**config.mk**
```make
export PLATFORM = ihp-sg13g2
export DESIGN_NAME = stream_xor_cipher_flat
export DESIGN_NICKNAME = d
export VERILOG_FILES = /design/src/rtl/stream_cipher_pkg.sv /design/src/rtl/stream_xor_cipher_if.sv /design/src/rtl/ks_fifo.sv /design/src/rtl/stream_xor_cipher.sv /design/src/flat_wrapper.sv
export SDC_FILE = /design/constraint.sdc
export NUM_CORES = 1
export LEC_CHECK = 0
export ABC_AREA = 1
export BUFFER_PORTS_ARGS = -buffer_cell sg13g2_buf_2
export CORE_ASPECT_RATIO = 0.75
export CORE_MARGIN = 22
export CORE_UTILIZATION = 58
export CTS_BUF_LIST = sg13g2_buf_4 sg13g2_buf_8 sg13g2_buf_16
export DETAILED_ROUTE_END_ITERATION = 8
export PLACE_DENSITY_LB_ADDON = 0.1
export SYNTH_ARGS = -nofsm -noshare
export SYNTH_HDL_FRONTEND = slang
export SYNTH_HIERARCHICAL = 1
export SYNTH_SLANG_ARGS = --single-unit
```
**constraint.sdc**
```tcl
create_clock -name clk -period 1.94 [get_ports clk]
set_input_delay 0.388 -clock clk [delete_from_list [all_inputs] [get_ports clk]]
set_output_delay 0.388 -clock clk [all_outputs]
set_load 0.1 [all_outputs]
```
**src/rtl/stream_cipher_pkg.sv**
```systemverilog
// Shared types and helpers for the stream XOR cipher combiner.
package stream_cipher_pkg;

  localparam int W_DEFAULT = 8;

  typedef enum logic [2:0] {
    IDLE    = 3'd0,
    FLUSH   = 3'd1,
    WAIT    = 3'd2,
    DISCARD = 3'd3,
    RUN     = 3'd4
  } state_t;

  // FIFO pointers carry one extra wrap bit so full and empty are distinguishable.
  function automatic int ptr_width(input int depth);
    return $clog2(depth) + 1;
  endfunction

endpackage

```
**src/rtl/stream_xor_cipher_if.sv**
```systemverilog
// Keystream, input and output streams of the cipher combiner.
// Handshake rule for all three streams: a word transfers on a rising clk edge
// where valid and ready are both 1; valid never waits on ready, and a producer
// holding valid=1 keeps its data stable until that transfer happens.
interface stream_xor_cipher_if #(
  parameter int W = stream_cipher_pkg::W_DEFAULT
);
  logic         ks_valid;
  logic [W-1:0] ks_data;
  logic         ks_ready;
  logic         in_valid;
  logic [W-1:0] in_data;
  logic         in_ready;
  logic         out_valid;
  logic [W-1:0] out_data;
  logic         out_ready;

  // Source/sink side (keystream generator, text source and sink)
  modport master (
    output ks_valid, ks_data, in_valid, in_data, out_ready,
    input  ks_ready, in_ready, out_valid, out_data
  );

  // Cipher block side
  modport slave (
    input  ks_valid, ks_data, in_valid, in_data, out_ready,
    output ks_ready, in_ready, out_valid, out_data
  );
endinterface

```
**src/rtl/ks_fifo.sv**
```systemverilog
// Keystream buffer: synchronous FIFO with a synchronous clear.
// Pointers wrap modulo 2*DEPTH; the MSB distinguishes full from empty.
module ks_fifo
  import stream_cipher_pkg::*;
#(
  parameter int W     = W_DEFAULT,
  parameter int DEPTH = 4
) (
  input  logic         clk,
  input  logic         rst,
  input  logic         clear,
  input  logic         push,
  input  logic [W-1:0] push_data,
  input  logic         pop,
  output logic [W-1:0] head,
  output logic         full,
  output logic         empty
);
  localparam int PW = ptr_width(DEPTH);
  localparam int AW = PW - 1;

  logic [PW-1:0] wr_ptr;
  logic [PW-1:0] rd_ptr;
  logic [W-1:0]  mem [DEPTH];
  logic          do_push;
  logic          do_pop;

  assign empty   = (wr_ptr == rd_ptr);
  assign full    = (wr_ptr[AW-1:0] == rd_ptr[AW-1:0]) && (wr_ptr[AW] != rd_ptr[AW]);
  assign head    = mem[rd_ptr[AW-1:0]];
  assign do_push = push && !full;
  assign do_pop  = pop && !empty;

  // Pointer update; clear drops all buffered words
  always_ff @(posedge clk) begin
    if (rst || clear) begin
      wr_ptr <= '0;
      rd_ptr <= '0;
    end else begin
      if (do_push) wr_ptr <= wr_ptr + PW'(1);
      if (do_pop)  rd_ptr <= rd_ptr + PW'(1);
    end
  end

  // Storage write; contents are don't-care until pushed
  always_ff @(posedge clk) begin
    if (do_push) mem[wr_ptr[AW-1:0]] <= push_data;
  end

endmodule

```
**src/rtl/stream_xor_cipher.sv**
```systemverilog
// Stream-cipher combiner: buffers keystream words, drops the first DROP_N
// of each session, then XORs each data word with the next keystream word.
// Optional statistics outputs under STREAM_XOR_CIPHER_STATS_EN.
module stream_xor_cipher
  import stream_cipher_pkg::*;
#(
  parameter int W      = W_DEFAULT,
  parameter int DEPTH  = 4,
  parameter int DROP_N = 0
) (
  input  logic                      clk,
  input  logic                      rst,
  input  logic                      start,
  input  logic                      ks_init_done,
  stream_xor_cipher_if.slave        bus,
  output logic                      busy,
`ifdef STREAM_XOR_CIPHER_STATS_EN
  output logic [31:0]               word_count,
  output logic [7:0]                ks_dropped,
`endif
  output state_t                    state
);
  state_t       state_q;
  state_t       state_d;
  logic [7:0]   drop_cnt;
  logic         fifo_full;
  logic         fifo_empty;
  logic [W-1:0] fifo_head;
  logic         ks_hs;
  logic         in_hs;
  logic         out_hs;

  assign bus.ks_ready = (state_q == DISCARD) || ((state_q == RUN) && !fifo_full);
  assign bus.in_ready = (state_q == RUN) && !fifo_empty && (!bus.out_valid || bus.out_ready);
  assign ks_hs  = bus.ks_valid && bus.ks_ready;
  assign in_hs  = bus.in_valid && bus.in_ready;
  assign out_hs = bus.out_valid && bus.out_ready;
  assign busy   = (state_q != IDLE);
  assign state  = state_q;

  ks_fifo #(.W(W), .DEPTH(DEPTH)) u_ks_fifo (
    .clk       (clk),
    .rst       (rst),
    .clear     (state_q == FLUSH),
    .push      (ks_hs && (state_q == RUN)),
    .push_data (bus.ks_data),
    .pop       (in_hs),
    .head      (fifo_head),
    .full      (fifo_full),
    .empty     (fifo_empty)
  );

  // State register
  always_ff @(posedge clk) begin
    if (rst) state_q <= IDLE;
    else     state_q <= state_d;
  end

  // Next-state: start restarts the session from any state
  always_comb begin
    state_d = state_q;
    case (state_q)
      IDLE:    state_d = IDLE;
      FLUSH:   state_d = WAIT;
      WAIT:    if (ks_init_done) state_d = (DROP_N > 0) ? DISCARD : RUN;
      DISCARD: if (ks_hs && (drop_cnt == 8'd1)) state_d = RUN;
      RUN:     state_d = RUN;
      default: state_d = IDLE;
    endcase
    if (start) state_d = FLUSH;
  end

  // Discard counter: loaded per session, counts down on dropped words
  always_ff @(posedge clk) begin
    if (rst)                               drop_cnt <= 8'd0;
    else if (state_q == FLUSH)             drop_cnt <= 8'(DROP_N);
    else if (state_q == DISCARD && ks_hs)  drop_cnt <= drop_cnt - 8'd1;
  end

  // Output register: a pending word survives a restart until consumed
  always_ff @(posedge clk) begin
    if (rst) begin
      bus.out_valid <= 1'b0;
      bus.out_data  <= '0;
    end else if (in_hs) begin
      bus.out_valid <= 1'b1;
      bus.out_data  <= bus.in_data ^ fifo_head;
    end else if (bus.out_ready) begin
      bus.out_valid <= 1'b0;
    end
  end

`ifdef STREAM_XOR_CIPHER_STATS_EN
  // Session statistics; word_count saturates instead of wrapping
  always_ff @(posedge clk) begin
    if (rst || state_q == FLUSH) begin
      word_count <= 32'd0;
      ks_dropped <= 8'd0;
    end else begin
      if (out_hs && (word_count != 32'hFFFF_FFFF)) word_count <= word_count + 32'd1;
      if (state_q == DISCARD && ks_hs)             ks_dropped <= ks_dropped + 8'd1;
    end
  end
`else
  logic unused_out_hs;
  assign unused_out_hs = out_hs;
`endif

endmodule

```
**src/flat_wrapper.sv**
```systemverilog
// flat-port wrapper written by rule: the top's interface ports become plain ports
module stream_xor_cipher_flat import stream_cipher_pkg::*;
#(
  parameter int W      = W_DEFAULT,
  parameter int DEPTH  = 4,
  parameter int DROP_N = 0
)
  (clk, rst, start, ks_init_done, busy, state, bus_ks_valid, bus_ks_data, bus_in_valid, bus_in_data, bus_out_ready, bus_ks_ready, bus_in_ready, bus_out_valid, bus_out_data);
  stream_xor_cipher_if #(.W(W)) bus_i ();
  input  logic clk;
  input  logic rst;
  input  logic start;
  input  logic ks_init_done;
  output logic busy;
  output state_t state;
  input wire logic [$bits(bus_i.ks_valid)-1:0] bus_ks_valid;
  input wire logic [$bits(bus_i.ks_data)-1:0] bus_ks_data;
  input wire logic [$bits(bus_i.in_valid)-1:0] bus_in_valid;
  input wire logic [$bits(bus_i.in_data)-1:0] bus_in_data;
  input wire logic [$bits(bus_i.out_ready)-1:0] bus_out_ready;
  output wire logic [$bits(bus_i.ks_ready)-1:0] bus_ks_ready;
  output wire logic [$bits(bus_i.in_ready)-1:0] bus_in_ready;
  output wire logic [$bits(bus_i.out_valid)-1:0] bus_out_valid;
  output wire logic [$bits(bus_i.out_data)-1:0] bus_out_data;
  assign bus_i.ks_valid = bus_ks_valid;
  assign bus_i.ks_data = bus_ks_data;
  assign bus_i.in_valid = bus_in_valid;
  assign bus_i.in_data = bus_in_data;
  assign bus_i.out_ready = bus_out_ready;
  assign bus_ks_ready = bus_i.ks_ready;
  assign bus_in_ready = bus_i.in_ready;
  assign bus_out_valid = bus_i.out_valid;
  assign bus_out_data = bus_i.out_data;
  stream_xor_cipher #(.W(W), .DEPTH(DEPTH), .DROP_N(DROP_N)) u_core (.clk(clk), .rst(rst), .start(start), .ks_init_done(ks_init_done), .bus(bus_i), .busy(busy), .state(state));
endmodule
```
**ihp-sg13g2_excerpts/config.mk**
```make
# Some lines of ihp-sg13g2/config.mk
# The design's config.mk overrides what is set with ?=.
export DONT_USE_CELLS += \
sg13g2_lgcp_1 \
sg13g2_sighold \
sg13g2_slgcp_1 \
sg13g2_dfrbp_2
export MIN_ROUTING_LAYER    ?= Metal2
export MAX_ROUTING_LAYER    ?= Metal5
```
**ihp-sg13g2_excerpts/tech.lef**
```lef
# Some lines of ihp-sg13g2/lef/sg13g2_tech.lef
LAYER Metal1
  TYPE ROUTING ;
  DIRECTION HORIZONTAL ;
  PITCH 0.42 ;
  WIDTH 0.16 ;
END Metal1
LAYER Metal2
  TYPE ROUTING ;
  DIRECTION VERTICAL ;
  PITCH 0.48 ;
  WIDTH 0.20 ;
END Metal2
LAYER Metal3
  TYPE ROUTING ;
  DIRECTION HORIZONTAL ;
  PITCH 0.42 ;
  WIDTH 0.20 ;
END Metal3
LAYER Metal4
  TYPE ROUTING ;
  DIRECTION VERTICAL ;
  PITCH 0.48 ;
  WIDTH 0.20 ;
END Metal4
LAYER Metal5
  TYPE ROUTING ;
  DIRECTION HORIZONTAL ;
  PITCH 0.42 ;
  WIDTH 0.20 ;
END Metal5
# Some lines of ihp-sg13g2/lef/sg13g2_stdcell.lef
SITE CoreSite
  CLASS CORE ;
  SIZE 0.48 BY 3.78 ;
END CoreSite
```
**ihp-sg13g2_excerpts/setRC.tcl**
```tcl
# Some lines of ihp-sg13g2/setRC.tcl
# kohm/um and pF/um, for estimates until the routed wires are extracted.
set_layer_rc -layer Metal2 -resistance 2.53519E-03 -capacitance 1.69121E-04
set_layer_rc -layer Metal3 -resistance 1.54329E-03 -capacitance 1.82832E-04
set_layer_rc -layer Metal4 -resistance 6.31424E-04 -capacitance 1.66454E-04
set_layer_rc -layer Metal5 -resistance 6.84051E-04 -capacitance 8.57431E-05
set_wire_rc -signal -resistance 2.07259E-03 -capacitance 1.73072E-04
set_wire_rc -clock -resistance 2.48603E-03 -capacitance 1.44812E-04
```
**ihp-sg13g2_excerpts/cells.lib**
```liberty
/* An excerpt, not the whole library; the values are those that the flow read. It holds, for a
   selection of cell families, the type with the most instances after synthesis of the first run. It
   also covers part of the worst setup path after synthesis of the first run. Delay tables are given
   for some arcs of that path. Everything else is left out. */
/* ihp-sg13g2/lib/sg13g2_stdcell_typ_1p20V_25C.lib */
library (sg13g2_stdcell_typ_1p20V_25C) {
  delay_model : table_lookup;
  capacitive_load_unit (1,pf);
  leakage_power_unit : "1pW";
  time_unit : "1ns";
  voltage_unit : "1V";
  nom_temperature : 25;
  nom_voltage : 1.2;
  operating_conditions (sg13g2_stdcell_typ_1p20V_25C) {
    process : 1;
    temperature : 25;
    voltage : 1.2;
  }
  lu_table_template (TIMING_DELAY_7x7ds1) {
    variable_1 : input_net_transition;
    variable_2 : total_output_net_capacitance;
  }
  cell (sg13g2_dfrbpq_1) {
    area : 48.9888;
    cell_leakage_power : 510.516;
    pin (Q) {
      direction : "output";
      function : "IQ";
      max_capacitance : 0.3;
      timing () {
        related_pin : "CLK";
        timing_sense : non_unate;
        timing_type : rising_edge;
        cell_rise (TIMING_DELAY_7x7ds1) {
          index_1 ("0.0186, 0.0966, 0.174, 0.3294, 0.6408, 1.263, 2.5074");
          index_2 ("0.001, 0.0234, 0.039, 0.0648, 0.108, 0.18, 0.3");
          values ( \
            "0.156312, 0.221556, 0.264872, 0.336742, 0.456284, 0.655461, 0.98727", \
            "0.193883, 0.259702, 0.303134, 0.374646, 0.494267, 0.693571, 1.02603", \
            "0.219552, 0.28525, 0.328671, 0.400172, 0.519756, 0.718981, 1.05283", \
            "0.258003, 0.323679, 0.367198, 0.438686, 0.558207, 0.75734, 1.0894", \
            "0.313349, 0.378983, 0.422406, 0.494019, 0.613563, 0.812697, 1.14462", \
            "0.389671, 0.455303, 0.498808, 0.570266, 0.689911, 0.889149, 1.22102", \
            "0.492522, 0.55849, 0.601935, 0.673454, 0.793027, 0.992345, 1.32417" \
          );
        }
      }
    }
    pin (CLK) {
      direction : "input";
      capacitance : 0.00276968;
    }
    pin (D) {
      direction : "input";
      capacitance : 0.00141962;
    }
    pin (RESET_B) {
      direction : "input";
      capacitance : 0.00508666;
    }
    ff (IQ,IQN) {
      clear : "RESET_B'";
      clocked_on : "CLK";
      next_state : "D";
    }
  }
  cell (sg13g2_inv_1) {
    area : 5.4432;
    cell_leakage_power : 63.0032;
    pin (Y) {
      direction : "output";
      function : "!(A)";
      max_capacitance : 0.3;
    }
    pin (A) {
      direction : "input";
      capacitance : 0.00286745;
    }
  }
  cell (sg13g2_nand2_1) {
    area : 7.2576;
    cell_leakage_power : 81.2456;
    pin (Y) {
      direction : "output";
      function : "!(A*B)";
      max_capacitance : 0.3;
      timing () {
        related_pin : "B";
        timing_sense : negative_unate;
        timing_type : combinational;
        cell_fall (TIMING_DELAY_7x7ds1) {
          index_1 ("0.0186, 0.0966, 0.174, 0.3294, 0.6408, 1.263, 2.5074");
          index_2 ("0.001, 0.0234, 0.039, 0.0648, 0.108, 0.18, 0.3");
          values ( \
            "0.0350609, 0.128175, 0.191859, 0.297118, 0.473446, 0.766725, 1.25585", \
            "0.0596944, 0.16506, 0.229528, 0.335047, 0.5114, 0.805367, 1.2942", \
            "0.0739712, 0.196359, 0.264002, 0.370969, 0.547623, 0.84148, 1.33094", \
            "0.0923331, 0.247586, 0.323694, 0.43819, 0.618674, 0.913244, 1.40263", \
            "0.116725, 0.327295, 0.421046, 0.55329, 0.750662, 1.05624, 1.54838", \
            "0.151386, 0.445147, 0.56843, 0.735453, 0.970356, 1.31214, 1.83084", \
            "0.202186, 0.606791, 0.781096, 1.00635, 1.30755, 1.72415, 2.31785" \
          );
        }
      }
    }
    pin (A) {
      direction : "input";
      capacitance : 0.00288593;
    }
    pin (B) {
      direction : "input";
      capacitance : 0.00297812;
    }
  }
}
```
# Word-level counts from Yosys, hierarchy flattened
# Memory sizes are Yosys's and may differ from the RTL's. A register that Yosys moved wholly into a read port is not among the register bits.
# Cells that the tools add are included.
word_totals:
  register_bits: 26
  ramBits: 32
  in_bits: 23
  output_inout_bits: 15
  n_memories: 1
op_classes:
  add_sub_neg: 3
  eq_ne: 12
  n_mux: 10
  bitwise_logic: 1
  n_reduce_logical: 23
mem_list:
  columns: ["memory", "depth", "width", "read_ports", "rd_clocked_by_memory_dff", "wr", "line_no", "text"]
  rows:
  - ["u_core.u_ks_fifo.mem", 4, 8, 1, 1, 1, "ks_fifo.sv:24", "logic [W-1:0] mem [DEPTH];"]
op_table:
  columns: ["cell", "count"]
  rows:
  - ["one-hot mux 3 bit (4 select lines)", 1]
  - ["logical AND 1 bit", 11]
  - ["== test 8 x 1 -> 1 bit (second input constant)", 1]
  - ["subtractor 8 x 1 -> 8 bit (second input constant)", 1]
  - ["bitwise XOR 8 bit", 1]
  - ["adder 3 x 1 -> 3 bit (second input constant)", 2]
  - ["== test 3 x 2 -> 1 bit (second input constant)", 2]
  - ["2-to-1 mux 3 bit", 2]
  - ["inequality test 3 bit (second input constant)", 2]
  - ["2-to-1 mux 1 bit", 5]
  - ["2-to-1 mux 2 bit", 2]
  - ["inequality test 2 bit (second input constant)", 2]
  - ["AND reduction 2 bit", 2]
  - ["OR reduction 2 bit", 2]
  - ["== test 3 x 1 -> 1 bit (second input constant)", 1]
  - ["== test 3 bit", 1]
  - ["== test 3 bit (second input constant)", 1]
  - ["zero test 1 bit", 3]
  - ["logical OR 1 bit", 3]
  - ["nonzero test 3 bit", 1]
  - ["== test 2 bit", 1]
  - ["nonzero test 2 bit", 1]
  - ["inequality test 1 bit", 1]

# Depth between registers and ports, before layout
# Gate-level depths: netlist of the first run.
depth:
  ltp_word: 10
  depth_mapped: 14
  ltp_nobuf: 12

# Hierarchy
# The synthesis of the first run kept the hierarchy.
by_module_without_submodules:
  columns: ["module", "instances", "cells_each", "area_each_um2"]
  rows:
  - ["ks_fifo", 1, 242, 3706.5]
  - ["stream_xor_cipher", 1, 141, 2028.5]

# Worst setup path after synthesis of the first run
# OpenSTA, ideal clock, no wires.
synth_timing:
  path_kind: "flip-flop to flip-flop"
  from: "register u_core.state_q[2] (netlist: u_core/state[2])"
  to: "register u_core.u_ks_fifo.rd_ptr[2]"
  setup_time_ps: 121
  t_arrival_ps: 1707
  required_ps: 1819
  setup_slack_ps: 111
  path_stages_with_launch: 10
  n_path_buf: 0
  path_cell_list: "dfrbpq_1 -> nand3_1 -> nor2_2 -> nand2_2 -> inv_4 -> nand2_1 -> nor2_1 -> nand2_1 -> nand2b_1 -> nor2b_1"
synth_via:
  elab_chain_cells: 5
  word_cells_on_any_way: 7
  classes_between: "2 x eq/ne; 5 x reduce/logical"
synth_lines:
  columns: ["item", "line_no", "text"]
  rows:
  - ["start: declaration", "stream_xor_cipher.sv:23", "state_t state_q;"]
  - ["start signal: assignment", "stream_xor_cipher.sv:56", "else state_q <= state_d;"]
  - ["== test 3 bit", "stream_xor_cipher.sv:34", "assign bus.in_ready = (state_q == RUN) && !fifo_empty && (!bus.out_valid || bus.out_ready);"]
  - ["logical AND 1 bit (2 in a row)", "stream_xor_cipher.sv:34", null]
  - ["named net bus_in_ready", "flat_wrapper.sv:22", "output wire logic [$bits(bus_i.in_ready)-1:0] bus_in_ready;"]
  - ["logical AND 1 bit", "stream_xor_cipher.sv:36", "assign in_hs = bus.in_valid && bus.in_ready;"]
  - ["named net u_core.in_hs", "stream_xor_cipher.sv:30", "logic in_hs;"]
  - ["logical AND 1 bit", "ks_fifo.sv:32", "assign do_pop = pop && !empty;"]
  - ["end signal: assignment", "ks_fifo.sv:41", "if (do_pop) rd_ptr <= rd_ptr + PW'(1);"]
  - ["end: declaration", "ks_fifo.sv:23", "logic [PW-1:0] rd_ptr;"]
# The timed path passes the listed nets, and every way through them passes these cells.
# A chain may end at the register's enable or synchronous reset.

# Final worst setup path of the first run
layout_timing:
  from: "register u_core.u_ks_fifo.wr_ptr[0]"
  to: "output port bus_in_ready"
layout_via:
  elab_chain_cells: 4
layout_lines:
  columns: ["item", "line_no", "text"]
  rows:
  - ["start: declaration", "ks_fifo.sv:22", "logic [PW-1:0] wr_ptr;"]
  - ["start signal: assignment", "ks_fifo.sv:40", "if (do_push) wr_ptr <= wr_ptr + PW'(1);"]
  - ["== test 3 bit", "ks_fifo.sv:28", "assign empty = (wr_ptr == rd_ptr);"]
  - ["named net u_core.fifo_empty", "stream_xor_cipher.sv:27", "logic fifo_empty;"]
  - ["zero test 1 bit", "stream_xor_cipher.sv:34", null]
  - ["logical AND 1 bit (2 in a row)", "stream_xor_cipher.sv:34", null]
  - ["end: declaration", "flat_wrapper.sv:22", null]
# The timed path passes the listed nets, and every way through them passes these cells.

# The excerpt's cells in the synthesized netlist of the first run
synth_cells_by_type:
  columns: ["cell", "count", "total_area_um2"]
  rows:
  - ["nand2_1", 109, 791.1]
  - ["dfrbpq_1", 60, 2939.3]
  - ["inv_1", 31, 168.7]
  - ["types not in the excerpt (21)", 183, 1835.9]
  - ["all cells", 383, 5735.0]

# Slew, load and delay along the worst setup path after synthesis of the first run
# OpenSTA, ideal clock, no wires.
synth_path_start:
  path_kind: "flip-flop to flip-flop"
  launch_clk_at_ns: 0.0000
synth_path_arcs:
  columns: ["cell", "pins", "edges", "input_slew_ns", "load_pF", "arc_delay_ns", "t_out_ns"]
  rows:
  - ["dfrbpq_1", "CLK to Q", "rise to rise", 0.0000, 0.1090, 0.4500, 0.4500]
  - ["nand3_1", "C to Y", "rise to fall", 0.4462, 0.0117, 0.2249, 0.6748]
  - ["nor2_2", "A to Y", "fall to rise", 0.1587, 0.1290, 0.4669, 1.1417]
  - ["nand2_2", "A to Y", "rise to fall", 0.5405, 0.0141, 0.1568, 1.2986]
  - ["inv_4", "A to Y", "fall to rise", 0.1277, 0.0329, 0.0705, 1.3691]
  - ["nand2_1", "B to Y", "rise to fall", 0.0582, 0.0051, 0.0656, 1.4346]
  - ["nor2_1", "B to Y", "fall to rise", 0.0478, 0.0062, 0.0758, 1.5104]
  - ["nand2_1", "B to Y", "rise to fall", 0.0741, 0.0058, 0.0742, 1.5846]
  - ["nand2b_1", "B to Y", "fall to rise", 0.0558, 0.0023, 0.0428, 1.6275]
  - ["nor2b_1", "B_N to Y", "rise to rise", 0.0316, 0.0014, 0.0799, 1.7073]
synth_path_end:
  t_arrival_ns: 1.7073
  required_ns: 1.8188
  setup_slack_ns: 0.1114

==> results.py, run 1 <==
metrics = {
    "power": {
        "peakVddDrop_uv": 6530,
        "p_per_area_nw_per_um2": 481,
        "leakage_nw": 190,
    },
    "hold_path": {
        "worstHoldPathType": "primary input to register",
        "whs_endpoint": "u_core/bus.out_valid",
        "holdPathStages": 2,
        "hp-start": "rst",
    },
    "worst_setup_path": {
        "worst_path_most_repeated_cell": "buf_4",
        "slowest_delay_ps": 240,
        "rr_startpoint": "u_core/state[2]",
        "slowest_stage": "dfrbpq_1",
        "path_delay_family": "buffers and inverters",
        "r2r_cells": 9,
        "r2r_end": "u_core/u_ks_fifo/mem[1][4]",
        "critPathMaxFanout": 6,
        "crit_buf_inv": 3,
        "reg2reg_slack_ps": 280,
        "start_kind": "register",
        "endpoint_kind": "output pin",
        "critical_path_class": "register to output pin",
        "cp.arrival_ps": 1440,
        "crit_required_ps": 1550,
        "crit_start": "u_core/u_ks_fifo/wr_ptr[0]",
        "path_cells": "xnor2_1 -> nand3_1 -> buf_4 -> inv_1 -> nand2b_1 -> nor2_2 -> buf_4",
    },
    "yosys": {
        "netlist_instances": 383,
        "synth.distinct_cells": 24,
        "synth_simple_gate_area_share_pct": 30.8,
        "synth-compound-area-share_pct": 7.68,
        "synth_comb_area_leader": "simple AND/OR/NAND/NOR gates",
        "synthXorXnorAreaFrac_pct": 3.04,
        "synth_most_common_cell": "nand2_1",
        "yosysTopAreaCell": "dfrbpq_1",
        "ys.flop_type": "dfrbpq_1",
        "synth_area_um2": 5740,
        "synthMuxAreaShare_pct": 0,
        "synth.avg_cell_area_um2": 15.0,
        "yosys-top-cells-count": "nand2_1 (109), dfrbpq_1 (60), inv_1 (31), a21oi_1 (30)",
        "synth-seq-cells": 60,
        "ys_top_cells_by_area": "dfrbpq_1 (51%), nand2_1 (14%), nand4_1 (4.7%), a21oi_1 (4.7%), nand3_1 (4.0%)",
        "yosysSeqAreaShare_pct": 51.3,
        "ys_warn_count": 5,
        "synth_top_cell_area_share_pct": 51.3,
    },
    "run_status": {
        "violations": "max-fanout violations",
        "status": "complete, but fails checks",
    },
    "place": {
        "postPlaceCellArea_um2": 6470,
        "pre_cts_ws_ps": 318,
        "place_congestion": 0.519,
        "dp_hpwl_um": 8180,
        "io_buffers": 37,
    },
    "finish": {
        "syn_to_final_growth_pct": 26.5,
        "final_util_pct": 76.1,
        "drive_above_1_share_pct": 14.3,
        "final_design_area_no_fill_um2": 7260,
        "diodes": 0,
        "layout.nets": 530,
    },
    "timing": {
        "skew_ps": 7.98,
        "relSlewSlack_pct": 81.3,
        "drv_slew": 0,
        "drv_fanout": 1,
        "fmax_mhz": 547,
        "period_share_pct": 94.3,
        "worst_slack_ps": 111,
        "setup_tns_ps": 0,
        "rsz0062_at_grt": "no",
        "setup_viol": 0,
        "tightest_slew_ps": 469,
        "fin_crit_ps": 1830,
        "hold_viol": 0,
    },
    "routing": {
        "drc_errors": 0,
        "detail_route.vias_per_cell": 5.66,
        "vias": 2883,
        "detail-route-antenna-nets": 0,
        "drt_first_pass_iters": 4,
        "drt_wl_total_um": 11300,
        "wire_per_inst_um": 22.2,
        "drt_iter0_markers": 124,
    },
    "floorplan": {
        "die_w_um": 159,
        "num_io_pins": 38,
        "core-area_um2": 9540,
        "die_h_um": 130,
        "tap_cells": 0,
        "die_area_um2": 20700,
        "start_util_pct": 60.1,
        "rows": 22,
    },
    "clock_network": {
        "cts_tree": "built",
        "hold_buffers": 0,
        "clkLatencyLatePin_ps": 450,
        "root_buffer": "buf_4",
        "cts_max_level": 4,
        "clock_sinks": 60,
        "cts_made_buffers": 17,
        "clk_path_buf_depth": 2,
        "clkTransAtPathRegs_ps": 30,
    },
    "grt": {
        "gr-usage-all-layers_pct": 7.59,
        "grt_max_degree": 17,
        "grt_pass1_wl_um": 17900,
        "antenna_found_initial": 0,
        "grt-ovfl-total": 0,
        "grt_pass1_vias": 2967,
    },
    "run": {
        "maxCapViolCount": 0,
    },
}
state kept, by name, indices dropped and copies added, names as in the netlist, named ones only:
register	flops
u_core/drop_cnt	8
u_core/bus.out_data	8
u_core/state	3
u_core/bus.out_valid	1
u_core/u_ks_fifo/mem	32
u_core/u_ks_fifo/rd_ptr	3
u_core/u_ks_fifo/wr_ptr	3
cell type report:
type | count | area [µm²]
Sequential cell | 60 | 2940
Multi-Input combinational cell | 271 | 2380
Fill cell | 413 | 2280
Clock buffer | 17 | 740
Timing Repair Buffer | 63 | 537
Tie cell | 60 | 435
Inverter | 34 | 201
Clock inverter | 4 | 21.8
what timing repair did:
action,in CTS,in global routing
setup buffers,0,2
hold endpoints to repair,0,0
endpoints found under the setup margin,0,1
resized for setup,0,1
placed cells by master (no fill, tap or decap), drive strengths merged:
cell type and count:
a21oi 30, nor2 33, inv 38, dfrbpq 60, nand3 25, xor2 1
xnor2 11, o21ai 9, a22oi 8, buf 80, nand2 111, nor2b 6
and3 1, tiehi 60, nor3 5, nand2b 6, nand4 25
logic make-up (layout without fill, tap and decap cells):
family	count (synthesis)	count (layout)
AOI/OAI and AO/OA	47	47
xor gates and xnor gates	12	12
buffers and inverters	50	118
DFF	60	60
other	2	60
and+or+nand+nor	212	212
worst max-delay path by stage:
stage                                  to  slack (ps)  cells after the start
2_1_floorplan  u_core/u_ks_fifo/rd_ptr[2]         110                      9
3_3_place_gp   u_core/u_ks_fifo/mem[1][1]         410                      9
3_5_place_dp   u_core/u_ks_fifo/mem[1][1]         320                      8
4_1_cts                      bus_in_ready          70                      6
5_1_grt                      bus_ks_ready          10                      7
6_report                     bus_in_ready         110                      7
power breakdown:
part / switching [mW] / internal [mW]
Clock: 0.455 / 1.26
Sequential: 0.00333 / 1.68
Combinational: 0.0648 / 0.0272
layer usage:
metal | global-route usage (%) | wire length [µm]
Metal2 | 17.7 | 5650
Metal3 | 12.8 | 5110
Metal4 | 0.502 | 539
Metal5 | 0 | 5
worst register-to-register path, stage delays in order (launching register included):
cell      delay (ps)
dfrbpq_1         200
inv_1             80
nand3_1          200
inv_1             90
a21oi_1           60
nor3_1           160
buf_1            170
nand3_1          420
nand2_1          100
nand2_1           60
through the flow:
step                power [mW]  hold WS, ps  instances
detailed placement        1.79          281        486
finish                    3.49         86.3        509
floorplan                 1.76          266        441
CTS                       3.51         71.8        507
global placement          1.79          276        486
global route              3.59         62.2        509
(Power assumes the default switching activity.)
==> run 2: changes to the inputs <==
Settings changed: PLACE_DENSITY from default to 0.81, PLACE_DENSITY_LB_ADDON 0.1 to default.
==> run 2 against run 1 <==
Effect of this change:
- the run still ends with max-fanout violations unresolved
- final area increased by 0.13%
- die area unchanged
- hold slack gained 8.8 ps
- register-to-register slack got worse by 60 ps
- core utilization increased by 0.095 points
- wire length down 0.26%
- sequential power about the same
- highest routed layer is now Metal4
==> results.py, run 2 (same netlist as run 1, synthesis figures left out) <==
metrics = {
    "place": {
        "dp_hpwl_um": 8600,
        "place_congestion": 0.512,
        "io_buffers": 37,
        "postPlaceCellArea_um2": 6490,
        "pre_cts_ws_ps": 173,
    },
    "power": {
        "power_mw": 3.49,
        "p_sw_share_pct": 15.0,
        "combPwrFrac_pct": 2.7,
        "peakVddDrop_uv": 6900,
        "leakage_nw": 186,
        "power.share.clock_pct": 49.2,
        "power_frac_seq_pct": 48.2,
        "intPower_mw": 2.97,
        "switching_power_mw": 0.523,
        "p_per_area_nw_per_um2": 481,
    },
    "finish": {
        "final_cell_mix": "nand2_1 (109), tiehi (60), dfrbpq_1 (59), buf_2 (36), inv_1 (35)",
        "diodes": 0,
        "final_design_area_no_fill_um2": 7260,
        "largest_reg_flops": 32,
        "num-fill-cells": 419,
        "syn_to_final_growth_pct": 26.7,
        "drive_above_1_share_pct": 14.5,
        "final_common_cell": "nand2_1",
        "layout.nets": 531,
    },
    "routing": {
        "metal4WireLength_um": 352,
        "detail_route.vias_per_cell": 5.59,
        "detail-route-antenna-nets": 0,
        "drt_first_pass_iters": 4,
        "metal2_length_um": 5750,
        "wire_per_inst_um": 22.1,
        "drt_wl_total_um": 11300,
        "metal3RoutedLength_um": 5180,
        "vias": 2850,
        "drc_errors": 0,
        "drt_iter0_markers": 115,
    },
    "worst_setup_path": {
        "start_kind": "register",
        "r2r_cells": 10,
        "critPathMaxFanout": 5,
        "crit_start": "u_core/u_ks_fifo/wr_ptr[1]",
        "rr_startpoint": "u_core/state[1]",
        "cp.arrival_ps": 1470,
        "endpoint_kind": "output pin",
        "r2r_end": "u_core/u_ks_fifo/mem[0][3]",
        "critical_path_class": "register to output pin",
        "crit_required_ps": 1550,
        "reg2reg_slack_ps": 220,
    },
    "timing": {
        "rsz0062_at_grt": "no",
        "worst_slack_ps": 83.2,
        "drv_slew": 0,
        "tightest_slew_ps": 373,
        "relSlewSlack_pct": 85.1,
        "setup_viol": 0,
        "fmax_mhz": 539,
        "hold_ws_ps": 95.1,
        "period_share_pct": 95.7,
        "hold_viol": 0,
        "setup_tns_ps": 0,
        "skew_ps": 7.03,
        "fin_crit_ps": 1860,
        "drv_fanout": 1,
    },
    "grt": {
        "grt_pass1_wl_um": 18300,
        "grt_use_metal4_pct": 0.262,
        "gr-usage-all-layers_pct": 7.67,
        "grt_use_metal2_pct": 18.3,
        "grt_pass1_vias": 2941,
        "grt-ovfl-total": 0,
        "grt_max_degree": 17,
        "top_usage_layer": "Metal2",
        "antenna_found_initial": 0,
        "grt_use_metal3_pct": 12.8,
    },
    "clock_network": {
        "root_buffer": "buf_4",
        "post-cts-setup-buffers": 0,
        "cts_tree": "built",
        "clock_sinks": 60,
        "cts_made_buffers": 17,
        "clkLatencyLatePin_ps": 460,
        "clk_path_buf_depth": 2,
        "cts_max_level": 4,
        "clkTransAtPathRegs_ps": 30,
    },
    "hold_path": {
        "hp-start": "rst",
        "worstHoldPathType": "primary input to register",
        "holdPathStages": 2,
        "whs_endpoint": "u_core/bus.out_valid",
    },
    "run": {
        "maxCapViolCount": 0,
    },
    "floorplan": {
        "die_area_um2": 20700,
        "die_w_um": 159,
        "rows": 22,
        "start_util_pct": 60.1,
        "num_io_pins": 38,
        "tap_cells": 0,
        "die_h_um": 130,
        "core-area_um2": 9540,
    },
    "run_status": {
        "status": "complete, but fails checks",
        "violations": "max-fanout violations",
    },
}
-- run 2: cell count changes in the layout (fill, tap and decap cells not counted), sizes merged --
cell,previous run,this run
buf,80,81
-- run 2: worst max-delay path by stage --
stage | slack, ps | cells past startpoint | end
after global routing | 30 | 7 | bus_ks_ready
after CTS | 70 | 7 | bus_ks_ready
after detailed placement | 170 | 9 | u_core/u_ks_fifo/mem[0][3]
after floorplan | 110 | 9 | u_core/u_ks_fifo/rd_ptr[2]
final | 80 | 6 | bus_in_ready
after global placement | 370 | 9 | u_core/u_ks_fifo/mem[0][2]
-- run 2: final cells by class --
class	count	area (µm²)	area share (%)
Multi-Input combinational cell	271	2390	32.9
Tie cell	60	435	5.99
Inverter	34	201	2.77
Clock inverter	4	21.8	0.300
Sequential cell	60	2940	40.5
Timing Repair Buffer	64	537	7.39
Clock buffer	17	740	10.2
-- run 2: metrics by stage --
step,instances,utilization (%)
5_1_grt,510,76.2
3_5_place_dp,489,68.0
3_3_place_gp,489,68.0
2_1_floorplan,441,-
6_report,510,76.2
4_1_cts,510,76.0
-- run 2: per-layer routing --
metal / share of wire [%] / vias to the layer above
Metal1: - / 1492
Metal2: 51 / 1281
Metal3: 46 / 77
Metal4: 3.1 / 0
Metal5: 0 / -
-- run 2: power by group through the flow --
stage	clock [mW]	combinational [mW]	sequential, mW
final	1.72	0.0931	1.68
after CTS	1.73	0.0898	1.68
after detailed placement	0	0.0892	1.70
after floorplan	0	0.0500	1.71
after global routing	1.79	0.103	1.68
after global placement	0	0.0880	1.70
-- run 2: timing repair --
action	in CTS	in global routing
setup endpoints to repair	0	15
hold buffers	0	0
gates resized for setup	0	3
-- run 2: critical path: stages, from the launching register on --
cell and delay, ps:
dfrbpq_1 240, xnor2_1 160, nand3_1 220, inv_1 60
nand2b_1 80, nor2_2 50, buf_2 200
